===== src/rtl/pipe_ctrl_pkg.sv =====
// Shared pipeline-control types: FSM state encodings and the per-cycle enable/flush bundle.
// Imported by the hazard controller and by the pipeline-register blocks it drives.
package pipe_ctrl_pkg;

  localparam int REG_IDX_W = 5;

  typedef enum logic [1:0] {
    RUN     = 2'd0,
    MEMWAIT = 2'd1,
    ERR     = 2'd2
  } pipe_state_e;

  typedef struct packed {
    logic pc_we;
    logic ifid_we;
    logic idex_we;
    logic exmem_we;
    logic ifid_flush;
    logic idex_flush;
  } pipe_ctrl_t;

  localparam pipe_ctrl_t CTRL_HOLD   = 6'b000000;
  localparam pipe_ctrl_t CTRL_FLOW   = 6'b111100;
  localparam pipe_ctrl_t CTRL_BRANCH = 6'b111111;
  // Load-use: freeze PC and IF/ID, turn the ID/EX slot into a bubble, let EX/MEM drain.
  localparam pipe_ctrl_t CTRL_BUBBLE = 6'b001101;

  // Priority: memory stall, then taken branch, then load-use.
  function automatic pipe_ctrl_t resolve_ctrl(input logic mem_stall,
                                              input logic branch_taken,
                                              input logic load_use);
    pipe_ctrl_t c;
    if (mem_stall) begin
      c = CTRL_HOLD;
    end else if (branch_taken) begin
      c = CTRL_BRANCH;
    end else if (load_use) begin
      c = CTRL_BUBBLE;
    end else begin
      c = CTRL_FLOW;
    end
    return c;
  endfunction

endpackage


===== src/rtl/pipe_ctrl_hazard_detect.sv =====
// Load-use hazard detector: flags an ID instruction reading the register a load in EX is about to write.
// Purely combinational; writes to x0 never create a hazard.
module hazard_detect
  import pipe_ctrl_pkg::*;
(
  input  logic [REG_IDX_W-1:0] id_rs1,
  input  logic [REG_IDX_W-1:0] id_rs2,
  input  logic                 id_uses_rs1,
  input  logic                 id_uses_rs2,
  input  logic [REG_IDX_W-1:0] ex_wr_reg,
  input  logic                 ex_mem_read,
  output logic                 load_use
);

  logic rs1_hit;
  logic rs2_hit;
  logic wr_valid;

  always_comb begin
    wr_valid = ex_mem_read && (ex_wr_reg != '0);
    rs1_hit  = id_uses_rs1 && (id_rs1 == ex_wr_reg);
    rs2_hit  = id_uses_rs2 && (id_rs2 == ex_wr_reg);
    load_use = wr_valid && (rs1_hit || rs2_hit);
  end

endmodule


===== src/rtl/pipe_ctrl.sv =====
// Pipeline hazard controller: zero-latency enables/flushes from state and inputs; memory waits
// hold the whole pipe, and MEM_TIMEOUT consecutive stalled cycles lock it in ERR until reset.
module pipe_ctrl
  import pipe_ctrl_pkg::*;
#(
  parameter int CNT_W       = 16,
  parameter int MEM_TIMEOUT = 255
) (
  input  logic                 clk,
  input  logic                 rst,
  input  logic [REG_IDX_W-1:0] id_rs1,
  input  logic [REG_IDX_W-1:0] id_rs2,
  input  logic                 id_uses_rs1,
  input  logic                 id_uses_rs2,
  input  logic [REG_IDX_W-1:0] ex_wr_reg,
  input  logic                 ex_mem_read,
  input  logic                 ex_branch_taken,
  input  logic                 mem_req,
  input  logic                 mem_ready,
  output logic                 pc_we,
  output logic                 ifid_we,
  output logic                 idex_we,
  output logic                 exmem_we,
  output logic                 ifid_flush,
  output logic                 idex_flush,
  output logic [1:0]           state_o,
  output logic [CNT_W-1:0]     stall_cnt_o,
  output logic [CNT_W-1:0]     flush_cnt_o,
  output logic                 mem_err_o
);

  localparam int WAIT_W = (MEM_TIMEOUT < 1) ? 1 : $clog2(MEM_TIMEOUT + 1);
  localparam logic [WAIT_W:0] TIMEOUT_EXT = (WAIT_W + 1)'(MEM_TIMEOUT);

  pipe_state_e        state_q, state_d;
  logic [WAIT_W-1:0]  wait_cnt_q, wait_cnt_d;
  logic [CNT_W-1:0]   stall_cnt_q, stall_cnt_d;
  logic [CNT_W-1:0]   flush_cnt_q, flush_cnt_d;
  logic               mem_err_q, mem_err_d;

  logic               load_use;
  logic               mem_stall;
  logic [WAIT_W:0]    wait_next;
  pipe_ctrl_t         ctrl;

  hazard_detect u_hazard_detect (
    .id_rs1      (id_rs1),
    .id_rs2      (id_rs2),
    .id_uses_rs1 (id_uses_rs1),
    .id_uses_rs2 (id_uses_rs2),
    .ex_wr_reg   (ex_wr_reg),
    .ex_mem_read (ex_mem_read),
    .load_use    (load_use)
  );

  assign mem_stall = mem_req && !mem_ready;

  always_ff @(posedge clk or posedge rst) begin
    if (rst) begin
      state_q     <= RUN;
      wait_cnt_q  <= '0;
      stall_cnt_q <= '0;
      flush_cnt_q <= '0;
      mem_err_q   <= 1'b0;
    end else begin
      state_q     <= state_d;
      wait_cnt_q  <= wait_cnt_d;
      stall_cnt_q <= stall_cnt_d;
      flush_cnt_q <= flush_cnt_d;
      mem_err_q   <= mem_err_d;
    end
  end

  // The wait counter counts stalled cycles including the RUN cycle that first saw the stall.
  always_comb begin
    state_d    = state_q;
    wait_cnt_d = wait_cnt_q;
    mem_err_d  = mem_err_q;
    ctrl       = CTRL_HOLD;
    wait_next  = {1'b0, wait_cnt_q} + (WAIT_W + 1)'(1);

    case (state_q)
      RUN, MEMWAIT: begin
        ctrl = resolve_ctrl(mem_stall, ex_branch_taken, load_use);
        if (mem_stall) begin
          if (wait_next >= TIMEOUT_EXT) begin
            state_d    = ERR;
            mem_err_d  = 1'b1;
            wait_cnt_d = '0;
          end else begin
            state_d    = MEMWAIT;
            wait_cnt_d = wait_next[WAIT_W-1:0];
          end
        end else begin
          state_d    = RUN;
          wait_cnt_d = '0;
        end
      end
      ERR: begin
        mem_err_d = 1'b1;
      end
      default: begin
        state_d    = RUN;
        wait_cnt_d = '0;
      end
    endcase

    if (rst) begin
      ctrl = CTRL_HOLD;
    end
  end

  always_comb begin
    stall_cnt_d = stall_cnt_q;
    flush_cnt_d = flush_cnt_q;
    if (!ctrl.pc_we && (state_q != ERR) && (stall_cnt_q != '1)) begin
      stall_cnt_d = stall_cnt_q + CNT_W'(1);
    end
    if (ctrl.ifid_flush && (flush_cnt_q != '1)) begin
      flush_cnt_d = flush_cnt_q + CNT_W'(1);
    end
  end

  assign pc_we       = ctrl.pc_we;
  assign ifid_we     = ctrl.ifid_we;
  assign idex_we     = ctrl.idex_we;
  assign exmem_we    = ctrl.exmem_we;
  assign ifid_flush  = ctrl.ifid_flush;
  assign idex_flush  = ctrl.idex_flush;
  assign state_o     = state_q;
  assign stall_cnt_o = stall_cnt_q;
  assign flush_cnt_o = flush_cnt_q;
  assign mem_err_o   = mem_err_q;

endmodule


===== config.mk =====
export PLATFORM = asap7
export DESIGN_NAME = pipe_ctrl
export DESIGN_NICKNAME = d
export VERILOG_FILES = /design/src/rtl/pipe_ctrl_pkg.sv /design/src/rtl/pipe_ctrl_hazard_detect.sv /design/src/rtl/pipe_ctrl.sv
export SDC_FILE = /design/constraint.sdc
export NUM_CORES = 1
export LEC_CHECK = 0
export ABC_CLOCK_PERIOD_IN_PS = 540
export BUFFER_PORTS_ARGS = -buffer_cell BUFx2_ASAP7_75t_R
export CAP_MARGIN = 40
export CORE_ASPECT_RATIO = 0.9
export CORE_MARGIN = 2
export CORE_UTILIZATION = 50
export CORNER = WC
export DETAILED_ROUTE_END_ITERATION = 16
export MAX_ROUTING_LAYER = M5
export PLACE_DENSITY = 0.78
export SYNTH_ARGS = -nofsm -noshare
export SYNTH_HDL_FRONTEND = slang
export SYNTH_SLANG_ARGS = --single-unit

===== constraint.sdc =====
# times in ps, capacitances in fF
create_clock -name clk -period 540 [get_ports clk]
set_input_delay 27 -clock clk [delete_from_list [all_inputs] [get_ports clk]]
set_output_delay 27 -clock clk [all_outputs]
set_load 1 [all_outputs]

==> metrics.csv, run 1 <==
metric,value,unit
status,completed,
power_leakage,0.414,uW
ys_seq_elements,43,
mostFrequentLayoutCell,BUFx2,
routedWlPerCell,1.68,um
wl_m3,346,um
synth_cells,249,
post-route-util,65.1,%
hp-class,input port to register,
avgSynthCellArea,0.145,um^2
maxCapViolations,0,
setup.worst_path.class,register to register,
die_h,12.1,um
power_density,5610,nW/um^2
path_cells,"OR3x1, OR5x1, OR5x2, OR5x1, NAND2x1, OA21x2",
max_clock_freq,1950,MHz
seq_area_frac_synth,45.2,%
gp_congestion,0.583,
nets,390,
cpPeakStageDelay,104,ps
crit_fanout,5,
vias_per_cell,6.05,
total_power,253,uW
cp_slowest_cell,DFFASRHQNx1,
ant_nets,0,
grt_pass1_wl,1.17,mm
synthesis.area,36.1,um^2
ys_warn_count,1,
die_w,13.0,um
cp.arrival,567,ps
area_growth,25.2,%
tightestPinTransition,212,ps
drive_gt1_share,37.3,%
crit_top_cell,OR5x1,
clockBufferDepth,2,
fin_worst_skew,8.29,ps
wl_m4,75,um
ctsRootBufferMaster,BUFx2,
tritoncts,done,
vias,2573,
fin_crit_sh,94.8,%
htreeDepth,2,
drv_slew,0,
drtIter0Drc,64,
final_cell_mix,"BUFx2 (82), INVx1 (46), DFFASRHQNx1 (43), TIEHIx1 (43), XNOR2x2 (32)",
wl,716,um
cts-buffers-inserted,5,
clock_sinks,43,
drc,0,
die_area,156,um^2
dp_hpwl,593,um
relSlewSlack,33.6,%
layout_min_cycle_time,512,ps
grt_use_total,7.45,%
hold_viol_final,0,
grt_pass1_vias,2438,
clk_latency,81,ps
drtPass1Iterations,2,
cp.required,595,ps
tns,0,ps
ir_worst_vdd,0.00161,V
synth_cell_types,26,
critPathCaptureType,register,
start_util,52.0,%
clk_pin_slew_worst_paths,58,ps
pin_count,64,
wl_m2,241,um
fp-row-count,29,
gr-total-overflow,0,
grt_max_degree,33,
antennaDiodeCount,0,
fillers,382,
rsz0062_at_grt,no,
postCtsSetupBuffers,0,
port_buffers,63,
setup_viol,0,
cp-start-kind,register,
coreArea,69.3,um^2
-- cell usage after synthesis --
cell type / instances / share of area (%)
AND2x2: 7 / 1.7
INVx2: 2 / 0.32
AO32x1: 3 / 0.97
NOR3x1: 3 / 1.3
AND5x1: 2 / 0.65
INVx1: 47 / 5.7
OR2x2: 2 / 0.48
OR5x2: 1 / 0.36
NAND2x1: 7 / 1.7
TIEHIx1: 1 / 0.12
XNOR2x1: 1 / 0.48
OR5x1: 3 / 0.97
XNOR2x2: 32 / 14
DFFASRHQNx1: 43 / 45
OA21x2: 7 / 2.0
OR3x1: 18 / 4.4
AND3x1: 7 / 1.7
OAI21x1: 9 / 2.9
AO211x2: 2 / 1.3
AND4x1: 9 / 2.5
AOI21x1: 6 / 1.9
AO22x1: 1 / 0.36
OR4x1: 7 / 2.0
BUFx2: 7 / 1.4
AO21x1: 7 / 1.7
NOR2x1: 15 / 3.6
-- power breakdown --
part           switching, uW  internal, uW
clock network           22.3          9.49
logic                   50.2          62.3
registers               16.3          92.3
total                   88.9           164
-- cell type report --
cell class	instances	area (um^2)	area share, %
clock buffer	6	0.437	0.968
clock inverter	1	0.0729	0.161
inverter	49	2.19	4.84
multi-input combinational	149	17.1	37.8
sequential	43	16.3	36.1
tap	58	1.69	3.74
tie	43	1.88	4.16
timing repair buffer	76	5.54	12.3
-- per-stage QoR --
stage	setup slack (ps)	instances	hold slack (ps)	area [um^2]
2_1_floorplan	19.4	291	79.2	37.9
3_3_place_gp	44.9	417	89.9	44.6
3_5_place_dp	39.6	417	91.0	44.6
4_1_cts	28.2	425	4.47	45.2
5_1_grt	17.2	425	0.0834	45.2
6_report	27.9	425	7.18	45.2
-- final timing paths --
kind / cells past startpoint / end / slack (ps) / start
min in group asynchronous: 3 / wait_cnt_q[2] / 15 / rst
max in group asynchronous: 4 / mem_err_o / 378 / rst
worst min-delay path: 3 / wait_cnt_q[2] / 7 / mem_req
worst min register to register: 1 / flush_cnt_o[8] / 91 / flush_cnt_o[8]
worst max register to register: 6 / flush_cnt_o[14] / 28 / flush_cnt_o[3]
worst max-delay path: 6 / flush_cnt_o[14] / 28 / flush_cnt_o[3]
-- worst max-delay path: cells and delay by family, from the launching register on --
kind | cells | cell delay, ps
compound gates | 1 | 34
flops | 1 | 104
simple gates | 5 | 347
-- cells by family (layout without fill, tap and decap cells) --
logic type	Yosys count	count (layout)	synth area share [%]
and+or+nand+nor	81	81	21.4
buffers and inverters	56	132	7.43
DFF	43	43	45.2
AOI/OAI and AO/OA	35	35	11.2
xor gates and xnor gates	33	33	14.7
other	1	43	0.121
-- layer usage --
| layer | GRT usage (%) | vias up | part of all wire (%) |
|---|---|---|---|
| M4 | 2.39 | 50 | 10 |
| M7 | - | - | 0 |
| M6 | - | 0 | 0 |
| M1 | - | 1002 | - |
| M2 | 11.6 | 1379 | 34 |
| M3 | 11.2 | 142 | 48 |
| M5 | 2.92 | 0 | 7.4 |
-- what timing repair did --
item                                    CTS  global route
hold buffers                              1             0
resized for setup                         0             0
endpoints found under the hold margin    31             0
endpoints found under the setup margin    0             0
-- state kept, by name, summed over array words and instances, names as in the netlist --
| name | count |
|---|---|
| wait_cnt_q | 8 |
| state_o | 2 |
| mem_err_o | 1 |
| flush_cnt_o | 16 |
| stall_cnt_o | 16 |
Note: power is estimated with default switching activity, not from simulation.
==> inputs of run 2 (changes only) <==
--- a/config.mk
+++ b/config.mk
@@ -5,6 +5,7 @@
 export SDC_FILE = /design/constraint.sdc
 export NUM_CORES = 1
 export LEC_CHECK = 0
+export ABC_AREA = 1
 export ABC_CLOCK_PERIOD_IN_PS = 540
 export BUFFER_PORTS_ARGS = -buffer_cell BUFx2_ASAP7_75t_R
 export CAP_MARGIN = 40
@@ -14,7 +15,7 @@
 export CORNER = WC
 export DETAILED_ROUTE_END_ITERATION = 16
 export MAX_ROUTING_LAYER = M5
-export PLACE_DENSITY = 0.78
+export PLACE_DENSITY = 0.76
 export SYNTH_ARGS = -nofsm -noshare
 export SYNTH_HDL_FRONTEND = slang
 export SYNTH_SLANG_ARGS = --single-unit
==> metrics.csv, run 2 <==
metric,value,unit,change
fp-row-count,32,,+10%
drtPass1Iterations,3,,+1
cp.required,513,ps,-82 ps
ant_nets,0,,unchanged
post_cts_resized,0,,unchanged
tightestPinTransition,186,ps,-26.8 ps
placed_cell_area,53.4,um^2,+20%
regArea,16.3,um^2,unchanged
setup.worst_path.class,register to primary output,,
multi_input_area,25.2,um^2,+48%
grt_pass1_vias,2897,,+19%
wl_m3,405,um,+17%
setup_viol,0,,unchanged
clk_latency,85,ps,+4 ps
power_leakage,0.616,uW,+49%
final_area,54.2,um^2,+20%
hp-class,input port to asynchronous set/reset pin,,
synth_cells,328,,+32%
clock_sinks,43,,unchanged
synth_cell_types,35,,+35%
share_seq_of_total_power,47.7,%,+4.8 points
max_clock_freq,2030,MHz,+4.1%
fin_worst_skew,11.7,ps,+3.45 ps
relSlewSlack,42.0,%,+8.4 points
start_util,52.6,%,+0.58 points
synth.top_cell.area_share,35.9,%,-9.3 points
layout_setup_ws,48.0,ps,+20.0 ps
drc,0,,unchanged
switchingPower,32.7,uW,-63%
share_comb_of_total_power,12.8,%,-32 points
postCtsSetupBuffers,0,,unchanged
hold_viol_final,0,,unchanged
clockPowerShare,39.5,%,+27 points
port_buffers,63,,unchanged
switching_share,31.9,%,-3.2 points
nets,463,,+19%
cts_hold_buf,1,,unchanged
die_h,13.0,um,+8.1%
cp.arrival,465,ps,-102 ps
yosys-top-cells-count,"INVx1 (55), NAND2x1 (46), DFFASRHQNx1 (43)",,
gp_congestion,0.620,,+6.2%
status,completed,,
maxCapViolations,0,,unchanged
grt_pass1_wl,1.36,mm,+16%
synthesis.area,45.4,um^2,+26%
layout_min_cycle_time,492,ps,-20.0 ps
clk_pin_slew_worst_paths,68,ps,+10 ps
grt_max_degree,28,,-15%
seq_area_frac_synth,35.9,%,-9.3 points
antennaDiodeCount,0,,unchanged
cts-buffers-inserted,5,,unchanged
grt_use_total,7.28,%,-0.17 points
reg2reg_to,stall_cnt_o[0],,
p_int,69.3,uW,-58%
synth_top_cells_by_area,"DFFASRHQNx1 (36%), OAI21x1 (11%), XOR2x2 (9.9%)",,
synth_ff_type,DFFASRHQNx1,,
drive_gt1_share,31.3,%,-6.0 points
gr-total-overflow,0,,unchanged
r2r_slack,51,ps,+23 ps
rsz0062_at_grt,no,,
final_cell_mix,"BUFx2 (77), INVx1 (54), NAND2x1 (46)",,
vias_per_cell,5.94,,-1.8%
avgSynthCellArea,0.138,um^2,-4.5%
power_density,1890,nW/um^2,-66%
wl_m4,66,um,-12%
vias,3002,,+17%
fin_hold_ws,6.08,ps,-1.11 ps
clockBufferDepth,2,,unchanged
ys_seq_elements,43,,unchanged
yosys.area.top_type,DFFASRHQNx1,,
pin_count,64,,unchanged
dp_hpwl,671,um,+13%
wl_m2,311,um,+29%
post-place-ws,51.1,ps,+11.5 ps
synth-async-reset-ratio,100,%,unchanged
rr_worst_depth,8,,+2
mostFrequentLayoutCell,BUFx2,,
critPathCaptureType,primary output,,
area_growth,19.3,%,
htreeDepth,2,,unchanged
ys_warn_count,1,,unchanged
ir_worst_vdd,0.00103,V,-36%
rr_startpoint,stall_cnt_o[0],,
ctsRootBufferMaster,BUFx2,,
fillers,484,,+27%
tritoncts,done,,
drtIter0Drc,44,,-31%
yosysMostFrequentCell,INVx1,,
coreArea,86.3,um^2,+24%
die_w,14.0,um,+8.4%
post-route-util,62.8,%,-2.4 points
cp-start-kind,register,,
crit_fanout,17,,+12
fin_crit_sh,91.1,%,-3.7 points
wl,816,um,+14%
die_area,183,um^2,+17%
drv_slew,0,,unchanged
tns,0,ps,unchanged
routedWlPerCell,1.62,um,-4.1%
run 2: metal layers:
layer	vias up	share of wire (%)	GRT usage (%)
M7	-	0	-
M5	0	4.2	1.46
M4	41	8.1	2.42
M3	109	50	11.4
M6	0	0	-
M2	1656	38	11.9
M1	1196	-	-
run 2: power by group through the flow:
stage               clock network, uW  registers (uW)  logic, uW
CTS                              41.4            48.9       13.2
global placement                    0            50.6       13.0
detailed placement                  0            50.6       13.1
finish                           40.6            48.9       13.1
floorplan                           0            50.6       9.02
global route                     43.3            49.0       14.0
run 2: how the worst max path moves through the flow:
stage | startpoint | endpoint | slack (ps) | cells after the start
2_1_floorplan | stall_cnt_o[0] | stall_cnt_o[6] | 58 | 9
3_3_place_gp | stall_cnt_o[0] | stall_cnt_o[0] | 59 | 8
3_5_place_dp | stall_cnt_o[0] | stall_cnt_o[0] | 51 | 8
4_1_cts | state_o[1] | pc_we | 44 | 5
5_1_grt | state_o[1] | pc_we | 24 | 5
6_report | state_o[1] | ifid_we | 48 | 5
run 2: critical path: stages, from the launching register on:
cell and delay (ps):
DFFASRHQNx1 109, INVx1 32, OR3x1 72, AOI21x1 26, BUFx2 84, BUFx2 57
run 2: per-stage QoR:
step	total power [uW]	std cells
finish	103	505
global route	106	505
CTS	104	505
detailed placement	63.7	496
global placement	63.6	496
floorplan	59.6	370
run 2: kinds of logic (layout without fill, tap and decap cells):
kind of cell,Yosys count,in the layout,synth area share (%)
AO/OA/AOI/OAI,67,67,17.0
other,1,43,0.0963
AND/OR/NAND/NOR,117,117,27.9
buffers and inverters,70,141,8.51
XOR/XNOR,30,30,10.6
flip-flops,43,43,35.9
run 2: layout make-up:
class	count	area share [%]
flip-flops and latches	43	30.1
clock inverters	1	0.161
tie cells	43	3.47
inverters	62	5.60
multi-input cells	214	46.5
well taps	64	3.44
clock buffers	7	1.18
repair buffers	71	9.55
==> inputs of run 3 (changes only) <==
--- a/config.mk
+++ b/config.mk
@@ -15,7 +15,7 @@
 export CORNER = WC
 export DETAILED_ROUTE_END_ITERATION = 16
 export MAX_ROUTING_LAYER = M5
-export PLACE_DENSITY = 0.76
+export PLACE_DENSITY = 0.85
 export SYNTH_ARGS = -nofsm -noshare
 export SYNTH_HDL_FRONTEND = slang
 export SYNTH_SLANG_ARGS = --single-unit
==> metrics.csv, run 3 (synthesized netlist as in run 2, its figures left out) <==
metric,value,unit,change
rsz0062_at_grt,no,,
final_cell_mix,"BUFx2 (77), INVx1 (54), NAND2x1 (46)",,
ant_nets,0,,unchanged
die_w,14.0,um,unchanged
mostFrequentLayoutCell,BUFx2,,
setup_viol,0,,unchanged
post_cts_resized,0,,unchanged
clk_latency,85,ps,about the same
grt_max_degree,33,,+18%
die_area,183,um^2,unchanged
clockPowerShare,35.9,%,-3.6 points
path_cells,"NOR2x2, NAND3x1, NOR3x1, NAND3x1, OAI21x1, BUFx2, AOI21x1, AOI21x1",,
cp-start-kind,register,,
switchingPower,32.6,uW,-0.45%
total_power,96.9,uW,-5.6%
setup.worst_path.class,register to register,,
ctsRootBufferMaster,BUFx2,,
maxCapViolations,0,,unchanged
crit_fanout,10,,-7
layout_min_cycle_time,508,ps,+15.6 ps
cp.arrival,559,ps,+94 ps
start_util,52.6,%,unchanged
cp_num_cells,8,,+3
cpPeakStageDelay,128,ps,+19 ps
die_h,13.0,um,unchanged
tns,0,ps,unchanged
tritoncts,done,,
drtPass1Iterations,3,,unchanged
hold_viol_final,0,,unchanged
drv_slew,0,,unchanged
grt_pass1_wl,1.37,mm,+0.88%
max_clock_freq,1970,MHz,-3.1%
fin_crit_sh,94.0,%,+2.9 points
p_int,63.8,uW,-8.0%
clockBufferDepth,2,,unchanged
vias_per_cell,6.03,,+1.4%
grt_use_total,7.43,%,+0.15 points
gp_congestion,0.632,,+2.0%
antennaDiodeCount,0,,unchanged
vias,3043,,+1.4%
switching_share,33.6,%,+1.7 points
htreeDepth,2,,unchanged
grt_pass1_vias,2945,,+1.7%
drive_gt1_share,31.3,%,unchanged
drc,0,,unchanged
tightestPinTransition,224,ps,+38.2 ps
wl_m4,106,um,+61%
share_comb_of_total_power,13.6,%,+0.8 points
path_delay_family,simple AND/OR/NAND/NOR gates,,
ir_worst_vdd,0.000760,V,-26%
clock_sinks,43,,unchanged
power_density,1790,nW/um^2,-5.3%
fin_worst_skew,12.1,ps,+0.328 ps
share_seq_of_total_power,50.5,%,+2.8 points
wl,835,um,+2.3%
gr-total-overflow,0,,unchanged
port_buffers,63,,unchanged
crit_buf_inv,1,,-2
pin_count,64,,unchanged
cts-buffers-inserted,5,,unchanged
area_growth,19.0,%,
nets,463,,unchanged
dp_hpwl,693,um,+3.3%
relSlewSlack,30.1,%,-12 points
drtIter0Drc,37,,-16%
coreArea,86.3,um^2,unchanged
hp-class,input port to asynchronous set/reset pin,,
rr_worst_depth,8,,unchanged
routedWlPerCell,1.65,um,+2.3%
wl_m3,380,um,-6.2%
power_leakage,0.613,uW,-0.46%
cp.required,591,ps,+78 ps
clk_pin_slew_worst_paths,63,ps,-5 ps
cp_slowest_cell,DFFASRHQNx1,,
status,completed,,
fp-row-count,32,,unchanged
wl_m2,328,um,+5.5%
critPathCaptureType,register,,
run 3: cell types whose count changed in the layout (fill, tap and decap cells not counted), sizes merged:
| cell | change |
|---|---|
| INV | +1 |
| BUF | -1 |
run 3: cell type report:
class / instances / area (um^2)
repair buffers: 71 / 5.18
flip-flops and latches: 43 / 16.3
well taps: 64 / 1.87
tie cells: 43 / 1.88
inverters: 62 / 3.03
clock inverters: 2 / 0.146
multi-input cells: 214 / 25.2
fillers: 454 / 32.3
clock buffers: 6 / 0.437
run 3: what timing repair did:
| action | CTS | global route |
|---|---|---|
| setup buffers | 1 | 0 |
| hold buffers | 1 | 0 |
| endpoints found under the setup margin | 2 | 0 |
| endpoints found under the hold margin | 31 | 0 |
run 3: worst paths after layout:
check / startpoint / end / slack, ps
hold reg to reg: mem_err_o / mem_err_o / 85
min in group clk: mem_ready / state_o[1] / 18
max in group asynchronous: rst / stall_cnt_o[13] / 363
setup / recovery: flush_cnt_o[1] / flush_cnt_o[9] / 32
setup reg to reg: flush_cnt_o[1] / flush_cnt_o[9] / 32
hold / removal: rst / mem_err_o / 16
run 3: through the flow:
| step | area [um^2] | worst slack (ps) | utilization, % | hold WS [ps] | instances |
|---|---|---|---|---|---|
| 3_3_place_gp | 53.3 | 55.3 | 61.8 | 86.0 | 495 |
| 4_1_cts | 54.0 | 30.4 | 62.6 | 15.4 | 505 |
| 6_report | 54.0 | 32.4 | 62.6 | 15.7 | 505 |
| 2_1_floorplan | 47.3 | 58.1 | - | 82.0 | 370 |
| 3_5_place_dp | 53.3 | 42.4 | 61.8 | 85.9 | 495 |
| 5_1_grt | 54.0 | 7.98 | 62.6 | 17.8 | 505 |
run 3: power by group through the flow:
stage | Combinational [uW] | Clock, uW | Sequential [uW]
after global routing | 14.0 | 37.5 | 49.0
final | 13.2 | 34.8 | 48.9
after CTS | 13.2 | 35.8 | 48.9
after floorplan | 9.02 | 0 | 50.6
after detailed placement | 13.1 | 0 | 50.6
after global placement | 12.9 | 0 | 50.6
run 3: worst min-delay path, stage by stage:
cell   delay (ps)
BUFx2          23
BUFx2          29
INVx2          84
run 3: metal layers:
layer,up-vias,share of wire (%),track usage (%)
M1,1197,-,-
M2,1665,39,12.2
M3,155,46,11.0
M4,26,13,3.48
M5,0,2.3,1.14
M6,0,0,-
M7,-,0,-
